`src/rtl/uart_rx_ctrl.sv`:
```
// UART receive controller: 16x oversample tick generator with frame-boundary
// reconfiguration, frame tracking from the receiver's done flag, and a show-ahead byte FIFO.
module uart_rx_ctrl #(
  parameter int DIV_W       = 16,
  parameter int DEFAULT_DIV = 326,
  parameter int FIFO_DEPTH  = 8
) (
  input  logic                        P_CLK,
  input  logic                        reset,
  input  logic [DIV_W-1:0]            cfg_div,
  input  logic                        cfg_load,
  input  logic                        cfg_en,
  input  logic                        i_RX,
  output logic                        o_TICK,
  input  logic [7:0]                  i_RX_DATA,
  input  logic                        i_RX_DONE,
  output logic                        rx_valid,
  output logic [7:0]                  rx_data,
  input  logic                        rx_ready,
  output logic [$clog2(FIFO_DEPTH):0] fifo_count,
  output logic                        overrun,
  input  logic                        ovr_clr,
  output logic                        busy
);

  localparam int AW = $clog2(FIFO_DEPTH);
  localparam int CW = AW + 1;

  typedef enum logic [1:0] {OFF, RUN, PEND_CFG, PEND_OFF} state_t;

  state_t           state_reg;
  logic [DIV_W-1:0] div_reg;
  logic [DIV_W-1:0] pend_reg;
  logic [DIV_W-1:0] cnt_reg;
  logic             pend_valid_reg;
  logic             tick_reg;

  logic             rx_meta_reg, rx_sync_reg, rx_sync_d_reg;
  logic             done_d_reg;
  logic             busy_reg;

  logic [7:0]       mem_reg [FIFO_DEPTH];
  logic [AW-1:0]    wr_ptr_reg, rd_ptr_reg;
  logic [CW-1:0]    count_reg;
  logic             overrun_reg;

  logic             rx_fall, done_rise;
  logic             fifo_full, fifo_pop, fifo_push, fifo_drop;
  logic [DIV_W-1:0] pend_now;
  logic [DIV_W-1:0] en_div;

  // Divisor 0 behaves as 1, so both reload to 0 and tick every cycle.
  function automatic logic [DIV_W-1:0] reload_of(input logic [DIV_W-1:0] d);
    return (d == '0) ? '0 : d - DIV_W'(1);
  endfunction

  function automatic logic tick_of(input logic [DIV_W-1:0] d);
    return (d <= DIV_W'(1));
  endfunction

  assign rx_fall   = rx_sync_d_reg & ~rx_sync_reg;
  assign done_rise = i_RX_DONE & ~done_d_reg;
  assign pend_now  = cfg_load ? cfg_div : pend_reg;
  assign en_div    = cfg_load ? cfg_div : div_reg;

  always_ff @(posedge P_CLK or posedge reset) begin
    if (reset) begin
      state_reg      <= OFF;
      div_reg        <= DIV_W'(DEFAULT_DIV);
      pend_reg       <= '0;
      pend_valid_reg <= 1'b0;
      cnt_reg        <= '0;
      tick_reg       <= 1'b0;
    end else begin
      // Running countdown; state arms below override it on (re)load or stop.
      if (cnt_reg == '0) begin
        cnt_reg  <= reload_of(div_reg);
        tick_reg <= tick_of(div_reg);
      end else begin
        cnt_reg  <= cnt_reg - DIV_W'(1);
        tick_reg <= (cnt_reg == DIV_W'(1));
      end
      if (cfg_load) pend_reg <= cfg_div;

      case (state_reg)
        OFF: begin
          cnt_reg  <= '0;
          tick_reg <= 1'b0;
          if (cfg_load) div_reg <= cfg_div;
          if (cfg_en) begin
            state_reg <= RUN;
            cnt_reg   <= reload_of(en_div);
            tick_reg  <= tick_of(en_div);
          end
        end
        RUN: begin
          if (cfg_load) pend_valid_reg <= 1'b1;
          if (!cfg_en)       state_reg <= PEND_OFF;
          else if (cfg_load) state_reg <= PEND_CFG;
        end
        PEND_CFG: begin
          if (!cfg_en) begin
            state_reg <= PEND_OFF;
          end else if (!busy_reg) begin
            state_reg      <= RUN;
            div_reg        <= pend_now;
            cnt_reg        <= reload_of(pend_now);
            tick_reg       <= tick_of(pend_now);
            pend_valid_reg <= 1'b0;
          end
        end
        PEND_OFF: begin
          if (cfg_load) pend_valid_reg <= 1'b1;
          if (cfg_en) begin
            state_reg <= (pend_valid_reg || cfg_load) ? PEND_CFG : RUN;
          end else if (!busy_reg) begin
            state_reg      <= OFF;
            cnt_reg        <= '0;
            tick_reg       <= 1'b0;
            pend_valid_reg <= 1'b0;
            if (pend_valid_reg || cfg_load) div_reg <= pend_now;
          end
        end
        default: state_reg <= OFF;
      endcase
    end
  end

  // Line idles high, so the synchronizer resets to 1 to avoid a false start edge.
  always_ff @(posedge P_CLK or posedge reset) begin
    if (reset) begin
      rx_meta_reg   <= 1'b1;
      rx_sync_reg   <= 1'b1;
      rx_sync_d_reg <= 1'b1;
      done_d_reg    <= 1'b0;
      busy_reg      <= 1'b0;
    end else begin
      rx_meta_reg   <= i_RX;
      rx_sync_reg   <= rx_meta_reg;
      rx_sync_d_reg <= rx_sync_reg;
      done_d_reg    <= i_RX_DONE;
      if (done_rise)                          busy_reg <= 1'b0;
      else if (rx_fall && state_reg != OFF)   busy_reg <= 1'b1;
    end
  end

  assign fifo_full = (count_reg == CW'(FIFO_DEPTH));
  assign fifo_pop  = (count_reg != '0) && rx_ready;
  assign fifo_push = done_rise && (!fifo_full || fifo_pop);
  assign fifo_drop = done_rise && fifo_full && !fifo_pop;

  always_ff @(posedge P_CLK) begin
    if (fifo_push) mem_reg[wr_ptr_reg] <= i_RX_DATA;
  end

  always_ff @(posedge P_CLK or posedge reset) begin
    if (reset) begin
      wr_ptr_reg  <= '0;
      rd_ptr_reg  <= '0;
      count_reg   <= '0;
      overrun_reg <= 1'b0;
    end else begin
      if (fifo_push) wr_ptr_reg <= wr_ptr_reg + AW'(1);
      if (fifo_pop)  rd_ptr_reg <= rd_ptr_reg + AW'(1);
      count_reg <= count_reg + CW'(fifo_push) - CW'(fifo_pop);
      if (fifo_drop)    overrun_reg <= 1'b1;
      else if (ovr_clr) overrun_reg <= 1'b0;
    end
  end

  assign o_TICK     = tick_reg;
  assign busy       = busy_reg;
  assign rx_valid   = (count_reg != '0);
  assign rx_data    = rx_valid ? mem_reg[rd_ptr_reg] : 8'h00;
  assign fifo_count = count_reg;
  assign overrun    = overrun_reg;

endmodule

```
`config.mk`:
```
export PLATFORM = ihp-sg13g2
export DESIGN_NAME = uart_rx_ctrl
export DESIGN_NICKNAME = d
export VERILOG_FILES = /design/src/rtl/uart_rx_ctrl.sv
export SDC_FILE = /design/constraint.sdc
export NUM_CORES = 1
export LEC_CHECK = 0
export BUFFER_PORTS_ARGS = -buffer_cell sg13g2_buf_2
export CAP_MARGIN = 20
export CORE_MARGIN = 20
export CORE_UTILIZATION = 61
export CTS_CLUSTER_SIZE = 4
export DETAILED_ROUTE_END_ITERATION = 7
export PLACE_DENSITY = 0.79
export SLEW_MARGIN = 20
export SYNTH_ARGS = -nofsm -noshare
export SYNTH_HDL_FRONTEND = slang
export SYNTH_SLANG_ARGS = --single-unit
```
`constraint.sdc`:
```
create_clock -name P_CLK -period 2.3 [get_ports P_CLK]
set_input_delay 0.46 -clock P_CLK [delete_from_list [all_inputs] [get_ports P_CLK]]
set_output_delay 0.46 -clock P_CLK [all_outputs]
set_load 0.1 [all_outputs]
```
==> impl_metrics.json, run 1 <==
{
  "stdcell_count": 944,
  "finalMaxSlewViolations": 0,
  "dp.cells": 891,
  "design_area_um2": 16100,
  "crit_fanout": 8,
  "cts_buffers": 49,
  "clock.fmax_ghz": 0.473,
  "p_clk_share_pct": 26.2,
  "ys_warn_count": 1,
  "regToRegSetupSlack_ns": 0.56,
  "drc": 0,
  "drv_fanout": 1,
  "taps": 0,
  "clk_pin_slew_worst_paths_ns": 0.02,
  "port-buffer-count": 47,
  "core_um2": 22300,
  "syn_to_final_growth_pct": 14.6,
  "cp.required_ns": 1.84,
  "p_leak_nw": 514,
  "status": "complete, but fails checks",
  "hold_class": "flop to flop",
  "grt_pass1_wl_um": 42100,
  "hold_viol_final": 0,
  "netlist_instances": 800,
  "period_needed_ns": 2.11,
  "die_x_um": 192,
  "wl_metal2_um": 13400,
  "p_int_mw": 7.80,
  "routabilityCongestion": 0.501,
  "htree_levels": 5,
  "arrival_ns": 1.65,
  "critPathLaunch": "rd_ptr_reg[0]",
  "multi_input_comb_area_um2": 6550,
  "wl_per_cell_um": 28.5,
  "clock_skew_ns": 0.0106,
  "ys_seq_elements": 132,
  "ant_nets": 0,
  "wl_metal4_um": 1160,
  "grt.total_usage_pct": 9.93,
  "yosysMostFrequentCell": "dfrbpq_1",
  "synth_top_cell_by_area": "dfrbpq_1",
  "violations": "max-fanout violations",
  "tns_ns": 0,
  "dp_hpwl_um": 19900,
  "rsz0062_at_grt": "false",
  "vias_per_cell": 6.59,
  "placed_cell_area_um2": 14500,
  "p_sw_mw": 3.30,
  "cts_setup_buffers": 0,
  "metal3_wirelength_um": 12300,
  "grt_pass1_vias": 6499,
  "synth_top_area_share_pct": 46.2,
  "power_density_nw_per_um2": 691,
  "p_sw_share_pct": 29.7,
  "dieArea_um2": 36700,
  "cts_tree": "done",
  "drv_cap": 0,
  "cts_resized": 0,
  "netlist_area_um2": 14000,
  "die_y_um": 192,
  "cts_sinks": 132,
  "dr.pass1.iters": 6,
  "start_kind": "flop",
  "end_kind": "primary output",
  "p_comb_share_pct": 29.9,
  "tightestPinTransition_ns": 0.594,
  "synth_area_leaders": "dfrbpq_1 (46%), mux2_1 (11%), o21ai_1 (4.6%), mux4_1 (4.4%), nand2_1 (3.7%)",
  "max_slew_margin_pct": 76.3,
  "seqPwrFrac_pct": 43.9,
  "diodes": 0,
  "antenna_found_initial": 0,
  "largest_reg_flops": 64,
  "nFillCells": 942,
  "start_util_pct": 62.8,
  "nNetsFinal": 974,
  "num_rows": 39,
  "ctsHoldBuffers": 0,
  "ios": 48,
  "drive_gt1_share_pct": 12.4,
  "ys.flop_type": "dfrbpq_1",
  "synthTopCellsByCount": "dfrbpq_1 (132), mux2_1 (82), nand2_1 (72)",
  "cts-root-buf": "buf_8",
  "wirelength_um": 26900,
  "period_share_pct": 91.8,
  "synth.avg_cell_area_um2": 17.5,
  "num_vias": 6225,
  "finalSetupViolations": 0,
  "path_class": "flop to primary output",
  "dr.first_iter.drc_count": 341,
  "grt_max_degree": 17,
  "clk-insertion-delay-late_ns": 0.37,
  "synth_cell_types": 39,
  "seq_area_um2": 6470,
  "overflow": 0,
  "worstReg2RegStart": "div_reg[3]",
  "maxUsedRoutingLayer": "Metal5",
  "clockBufferDepth": 3,
  "min_from": "rx_meta_reg",
  "ir_drop_v": 0.00842,
  "synth-seq-area-share_pct": 46.2
}
cell type report:
class	instances	share of cell area (%)
tie cells	64	2.89
repair buffers	104	5.27
flip-flops and latches	132	40.3
clock inverters	4	0.136
clock buffers	49	9.37
inverters	37	1.27
multi-input cells	554	40.8
layout by cell type, fill, tap and decap left out, drive strengths merged, types with 22 or more instances in the layout:
master / instances
nand3: 22
nand2b: 24
o21ai: 71
mux2: 83
nor3: 27
a21oi: 40
nand2: 74
a22oi: 32
nor2: 46
buf: 153
tiehi: 64
dfrbpq: 132
inv: 41
power groups by stage:
| stage | registers, mW | clock network, mW | logic, mW |
|---|---|---|---|
| after detailed placement | 4.88 | 0 | 3.26 |
| after CTS | 4.87 | 2.91 | 3.30 |
| after global placement | 4.83 | 0 | 3.19 |
| after floorplan | 4.71 | 0 | 2.80 |
| final | 4.87 | 2.90 | 3.32 |
| after global routing | 4.95 | 3.03 | 3.56 |
cells by family after synthesis:
family	count (synthesis)	synth area share, %
other cells	1	0.0518
simple gates	266	17.2
flops	132	46.2
xor+xnor	35	3.63
buf+inv	113	7.03
mux	99	15.1
compound gates	154	10.8
stage by stage:
step / util, % / worst slack, ns / hold WS [ns] / power [mW]
2_1_floorplan: - / 0.239 / 0.184 / 7.52
3_3_place_gp: 65.2 / 0.265 / 0.186 / 8.02
5_1_grt: 72.0 / 0.103 / 0.172 / 11.5
3_5_place_dp: 65.2 / 0.188 / 0.190 / 8.14
6_report: 72.0 / 0.188 / 0.195 / 11.1
4_1_cts: 72.0 / 0.194 / 0.178 / 11.1
per-layer routing:
layer	global-route usage, %	up-vias
Metal1	-	3116
Metal2	23.7	2899
Metal3	16.5	207
Metal4	0.356	3
Metal5	0	-
final timing paths:
check	cells past startpoint	endpoint
worst max-delay path	5	rx_data[4]
worst min-delay path	0	rx_sync_reg
worst max register to register	8	cnt_reg[2]
worst min register to register	0	rx_sync_reg
max in group asynchronous	4	pend_reg[12]
min in group asynchronous	2	fifo_count[3]
worst max-delay path, cell delays in order, from the launching register on:
cell and delay [ns]:
dfrbpq_1 0.24, buf_1 0.32, mux4_1 0.27, nand2_1 0.08, a21oi_1 0.12, buf_2 0.25
No activity file was read; power rests on OpenSTA's default activity.
==> run 2, diff against run 1 <==
- CELL_PAD_IN_SITES_DETAIL_PLACEMENT: not set -> 1
- CELL_PAD_IN_SITES_GLOBAL_PLACEMENT: not set -> 1
- CORE_UTILIZATION: 61 -> 50
- PLACE_DENSITY: 0.79 -> not set
- PLACE_DENSITY_LB_ADDON: not set -> 0.1
==> run 2 against run 1 <==
Effect of this change:
- the flow still finishes with violations (max-fanout violations)
- combinational power barely moved
- wire length grew 11%
- non-clock buffer count increased by 1
==> impl_metrics.json, run 2 (same netlist as run 1, synthesis figures left out) <==
{
  "min_from": "i_RX_DONE",
  "core_um2": 27200,
  "drv_cap": 0,
  "die_y_um": 207,
  "drive_gt1_share_pct": 12.6,
  "syn_to_final_growth_pct": 14.8,
  "period_share_pct": 94.8,
  "clock_skew_ns": 0.00710,
  "wl_per_cell_um": 31.5,
  "metal3_wirelength_um": 11900,
  "clk_pin_slew_worst_paths_ns": 0.03,
  "period_needed_ns": 2.18,
  "ant_nets": 0,
  "largest_reg_flops": 64,
  "diodes": 0,
  "ir_drop_v": 0.0150,
  "grt_pass1_wl_um": 46600,
  "stdcell_count": 945,
  "cts_resized": 0,
  "start_util_pct": 51.6,
  "start_kind": "flop",
  "rr_endpoint": "cnt_reg[3]",
  "finalMaxSlewViolations": 0,
  "num_rows": 43,
  "overflow": 0,
  "taps": 0,
  "whs_ns": 0.182,
  "tightestPinTransition_ns": 0.632,
  "end_kind": "primary output",
  "reg2reg_depth": 9,
  "num_vias": 6158,
  "drc": 0,
  "path_cells": "buf_4 > mux4_1 > nand2b_1 > a21oi_1 > buf_2",
  "min_path_cells": 1,
  "cp.required_ns": 1.84,
  "hold_end": "done_d_reg",
  "dp_hpwl_um": 22700,
  "die_x_um": 207,
  "worstReg2RegStart": "div_reg[3]",
  "htree_levels": 5,
  "clock.fmax_ghz": 0.459,
  "dr.pass1.iters": 4,
  "hold_viol_final": 0,
  "tns_ns": 0,
  "final_common_cell": "dfrbpq_1",
  "vias_per_cell": 6.52,
  "arrival_ns": 1.72,
  "routabilityCongestion": 0.499,
  "ios": 48,
  "nFillCells": 1710,
  "cts-root-buf": "buf_8",
  "drv_fanout": 1,
  "seq_area_um2": 6470,
  "dp.cells": 892,
  "cts_buffers": 49,
  "crit_family": "buffers and inverters",
  "cts_sinks": 132,
  "power_density_nw_per_um2": 693,
  "final_cell_mix": "dfrbpq_1 (132), mux2_1 (82), nand2_1 (72)",
  "grt.total_usage_pct": 9.48,
  "crit_fanout": 8,
  "status": "complete, but fails checks",
  "critPathSlowestCell": "dfrbpq_1",
  "multi_input_comb_area_um2": 6550,
  "nNetsFinal": 975,
  "finalSetupViolations": 0,
  "cts_tree": "done",
  "violations": "max-fanout violations",
  "hold_class": "input port to flop",
  "port-buffer-count": 47,
  "regToRegSetupSlack_ns": 0.61,
  "wl_metal4_um": 504,
  "power_mw": 11.2,
  "dieArea_um2": 43000,
  "antenna_found_initial": 0,
  "wirelength_um": 29700,
  "dr.first_iter.drc_count": 275,
  "path_class": "flop to primary output",
  "p_leak_nw": 709,
  "ctsHoldBuffers": 0,
  "rsz0062_at_grt": "false",
  "clk-insertion-delay-late_ns": 0.37,
  "wl_metal2_um": 17300,
  "maxUsedRoutingLayer": "Metal4",
  "placed_cell_area_um2": 14600,
  "grt_max_degree": 17,
  "cpPeakStageDelay_ns": 0.40,
  "crit_buf_inv": 2,
  "design_area_um2": 16100,
  "max_slew_margin_pct": 74.8,
  "grt_pass1_vias": 6689,
  "clockBufferDepth": 3,
  "cts_setup_buffers": 0
}
## run 2: cell type report
class | count | share of cell area (%)
clock buffer | 49 | 9.35
clock inverter | 4 | 0.135
inverter | 37 | 1.26
multi-input combinational | 554 | 40.7
sequential | 132 | 40.2
tie | 64 | 2.89
timing repair buffer | 105 | 5.45
## run 2: routing by layer
layer | vias to the layer above | GRT usage [%]
Metal2 | 2960 | 25.8
Metal5 | - | 0
Metal4 | 0 | 0.0418
Metal3 | 91 | 13.5
Metal1 | 3107 | -
## run 2: worst max-delay path by stage
stage | start | endpoint | slack, ns | cells past startpoint
after detailed placement | cfg_load | cnt_reg[3] | 0.25 | 10
after global placement | cfg_load | cnt_reg[6] | 0.29 | 11
after global routing | rd_ptr_reg[0] | rx_data[3] | 0.004 | 5
after floorplan | rd_ptr_reg[0] | rx_data[0] | 0.24 | 5
final | rd_ptr_reg[0] | rx_data[1] | 0.12 | 5
after CTS | rd_ptr_reg[0] | rx_data[1] | 0.07 | 5
## run 2: report_power, final
part | internal [mW] | switching, mW | total (mW)
clock network | 2.06 | 0.858 | 2.92
logic | 1.38 | 1.96 | 3.34
registers | 4.36 | 0.529 | 4.89
total | 7.81 | 3.35 | 11.2
## run 2: through the flow
stage	setup WS (ns)	util, %
2_1_floorplan	0.239	-
3_3_place_gp	0.291	53.6
3_5_place_dp	0.246	53.6
4_1_cts	0.0722	59.2
5_1_grt	0.00385	59.2
6_report	0.120	59.2
==> run 3, diff against run 2 <==
- ABC_CLOCK_PERIOD_IN_PS: not set -> 1790
- CORE_UTILIZATION: 50 -> 45
- PLACE_DENSITY: not set -> 0.84
- PLACE_DENSITY_LB_ADDON: 0.1 -> not set
- clock period: 2.3 -> 1.79 ns (I/O delays scaled with it)
==> run 3 against run 2 <==
Effect of this change:
- the flow still finishes with violations (max-fanout violations)
- hold slack worse by 0.087 ns
- power up 32%
- setup slack worse by 0.027 ns
- core utilization down 4.0 points
- global-route usage down 0.81 points
- count of clock-buffer cells in the layout unchanged
- wire length up 1.7%
- sequential power up 28%
- die area up 8.9%
- cell count up 2.8%
==> impl_metrics.json, run 3 (same netlist as run 1, synthesis figures left out) <==
{
  "final_cell_mix": "dfrbpq_1 (131), mux2_1 (82), nand2_1 (72)",
  "nFillCells": 1931,
  "start_kind": "flop",
  "dp.cells": 918,
  "rr_endpoint": "cnt_reg[10]",
  "drv_cap": 0,
  "wl_per_cell_um": 31.1,
  "grt_max_degree": 17,
  "start_util_pct": 46.7,
  "num_vias": 6297,
  "clockBufferDepth": 3,
  "cp.required_ns": 1.43,
  "arrival_ns": 1.34,
  "die_y_um": 216,
  "dieArea_um2": 46800,
  "ctsHoldBuffers": 0,
  "max_slew_margin_pct": 86.5,
  "power_density_nw_per_um2": 887,
  "die_x_um": 216,
  "antenna_found_initial": 0,
  "syn_to_final_growth_pct": 18.1,
  "hold_class": "input port to flop",
  "grt_pass1_vias": 6619,
  "cts_tree": "done",
  "nNetsFinal": 1001,
  "taps": 0,
  "wirelength_um": 30200,
  "period_share_pct": 94.8,
  "clk_pin_slew_worst_paths_ns": 0.02,
  "finalMaxSlewViolations": 0,
  "largest_reg_flops": 64,
  "grt_pass1_wl_um": 47200,
  "ant_nets": 0,
  "path_class": "flop to primary output",
  "diodes": 0,
  "dp_hpwl_um": 21900,
  "dr.first_iter.drc_count": 356,
  "clock.fmax_ghz": 0.589,
  "final_common_cell": "dfrbpq_1",
  "ios": 48,
  "critPathLaunch": "rd_ptr_reg[0]",
  "end_kind": "primary output",
  "hold_viol_final": 0,
  "num_rows": 45,
  "min_from": "i_RX_DONE",
  "power_mw": 14.7,
  "grt.total_usage_pct": 8.66,
  "regToRegSetupSlack_ns": 0.19,
  "worstReg2RegStart": "div_reg[0]",
  "drive_gt1_share_pct": 15.1,
  "p_leak_nw": 860,
  "violations": "max-fanout violations",
  "tightestPinTransition_ns": 0.338,
  "hold_end": "done_d_reg",
  "port-buffer-count": 47,
  "drc": 0,
  "cts_buffers": 49,
  "routabilityCongestion": 0.499,
  "clock_skew_ns": 0.00717,
  "ir_drop_v": 0.0172,
  "period_needed_ns": 1.70,
  "cts_sinks": 132,
  "dr.pass1.iters": 4,
  "finalSetupViolations": 0,
  "reg2reg_depth": 7,
  "clk-insertion-delay-late_ns": 0.37,
  "drv_fanout": 1,
  "status": "complete, but fails checks",
  "core_um2": 30000,
  "min_path_cells": 1,
  "stdcell_count": 971,
  "crit_fanout": 8,
  "overflow": 0,
  "cts-root-buf": "buf_8",
  "htree_levels": 5,
  "vias_per_cell": 6.49
}
run 3: cell types whose count changed in the layout (fill, tap and decap cells not counted):
cell / delta
buf_4: +7
nor2b_1: -1
dfrbpq_2: +1
buf_1: +8
dfrbpq_1: -1
a21oi_1: -8
a21oi_2: +8
nor2b_2: +1
buf_8: +10
buf_2: +1
run 3: timing repair:
| item | CTS | global route |
|---|---|---|
| setup endpoints to repair | 8 | 8 |
| hold endpoints to repair | 0 | 0 |
| setup buffers | 0 | 0 |
| gates resized for setup | 12 | 5 |
run 3: how the worst max path moves through the flow:
| stage | slack [ns] | endpoint |
|---|---|---|
| after floorplan | -0.04 | fifo_count[0] |
| after global placement | 0.07 | cnt_reg[10] |
| after detailed placement | 0.03 | cnt_reg[10] |
| after CTS | 0.003 | rx_data[3] |
| after global routing | -0.003 | rx_data[3] |
| final | 0.09 | rx_data[5] |
run 3: final cells by class:
type | instances | area (µm²) | area share, %
clock buffer | 49 | 1500 | 9.09
clock inverter | 4 | 21.8 | 0.132
inverter | 37 | 203 | 1.23
timing repair buffer | 131 | 1280 | 7.75
multi-input combinational | 554 | 6600 | 39.9
tie | 64 | 464 | 2.81
sequential | 132 | 6470 | 39.1
run 3: through the flow:
stage          util (%)  setup WS [ns]  hold slack, ns  area, µm²  TNS [ns]
6_report           55.2         0.0926          0.0942      16500         0
5_1_grt            55.2       -0.00271          0.0651      16500  -0.00352
4_1_cts            55.1        0.00282          0.0776      16500         0
3_5_place_dp       49.8         0.0262           0.196      14900         0
3_3_place_gp       49.8         0.0659           0.195      14900         0
2_1_floorplan         -        -0.0415           0.184      14500   -0.0415
run 3: critical path, cell delays in order, from the launching register on:
cell and delay (ns):
dfrbpq_2 0.21, buf_8 0.12, buf_2 0.11, mux4_1 0.25, nand2b_1 0.06, a21oi_2 0.09
buf_8 0.12
run 3: metal layers:
metal	GRT usage [%]	part of all wire [%]	routed length [µm]	vias up
Metal5	0	0.21	62	-
Metal4	0.0280	3.3	987	6
Metal3	12.2	39	11800	145
Metal2	23.7	58	17400	2982
Metal1	-	-	-	3164
run 3: power breakdown:
| part | switching, mW | internal, mW | total [mW] |
|---|---|---|---|
| clock network | 1.11 | 2.65 | 3.76 |
| logic | 2.63 | 2.03 | 4.66 |
| registers | 0.643 | 5.61 | 6.25 |
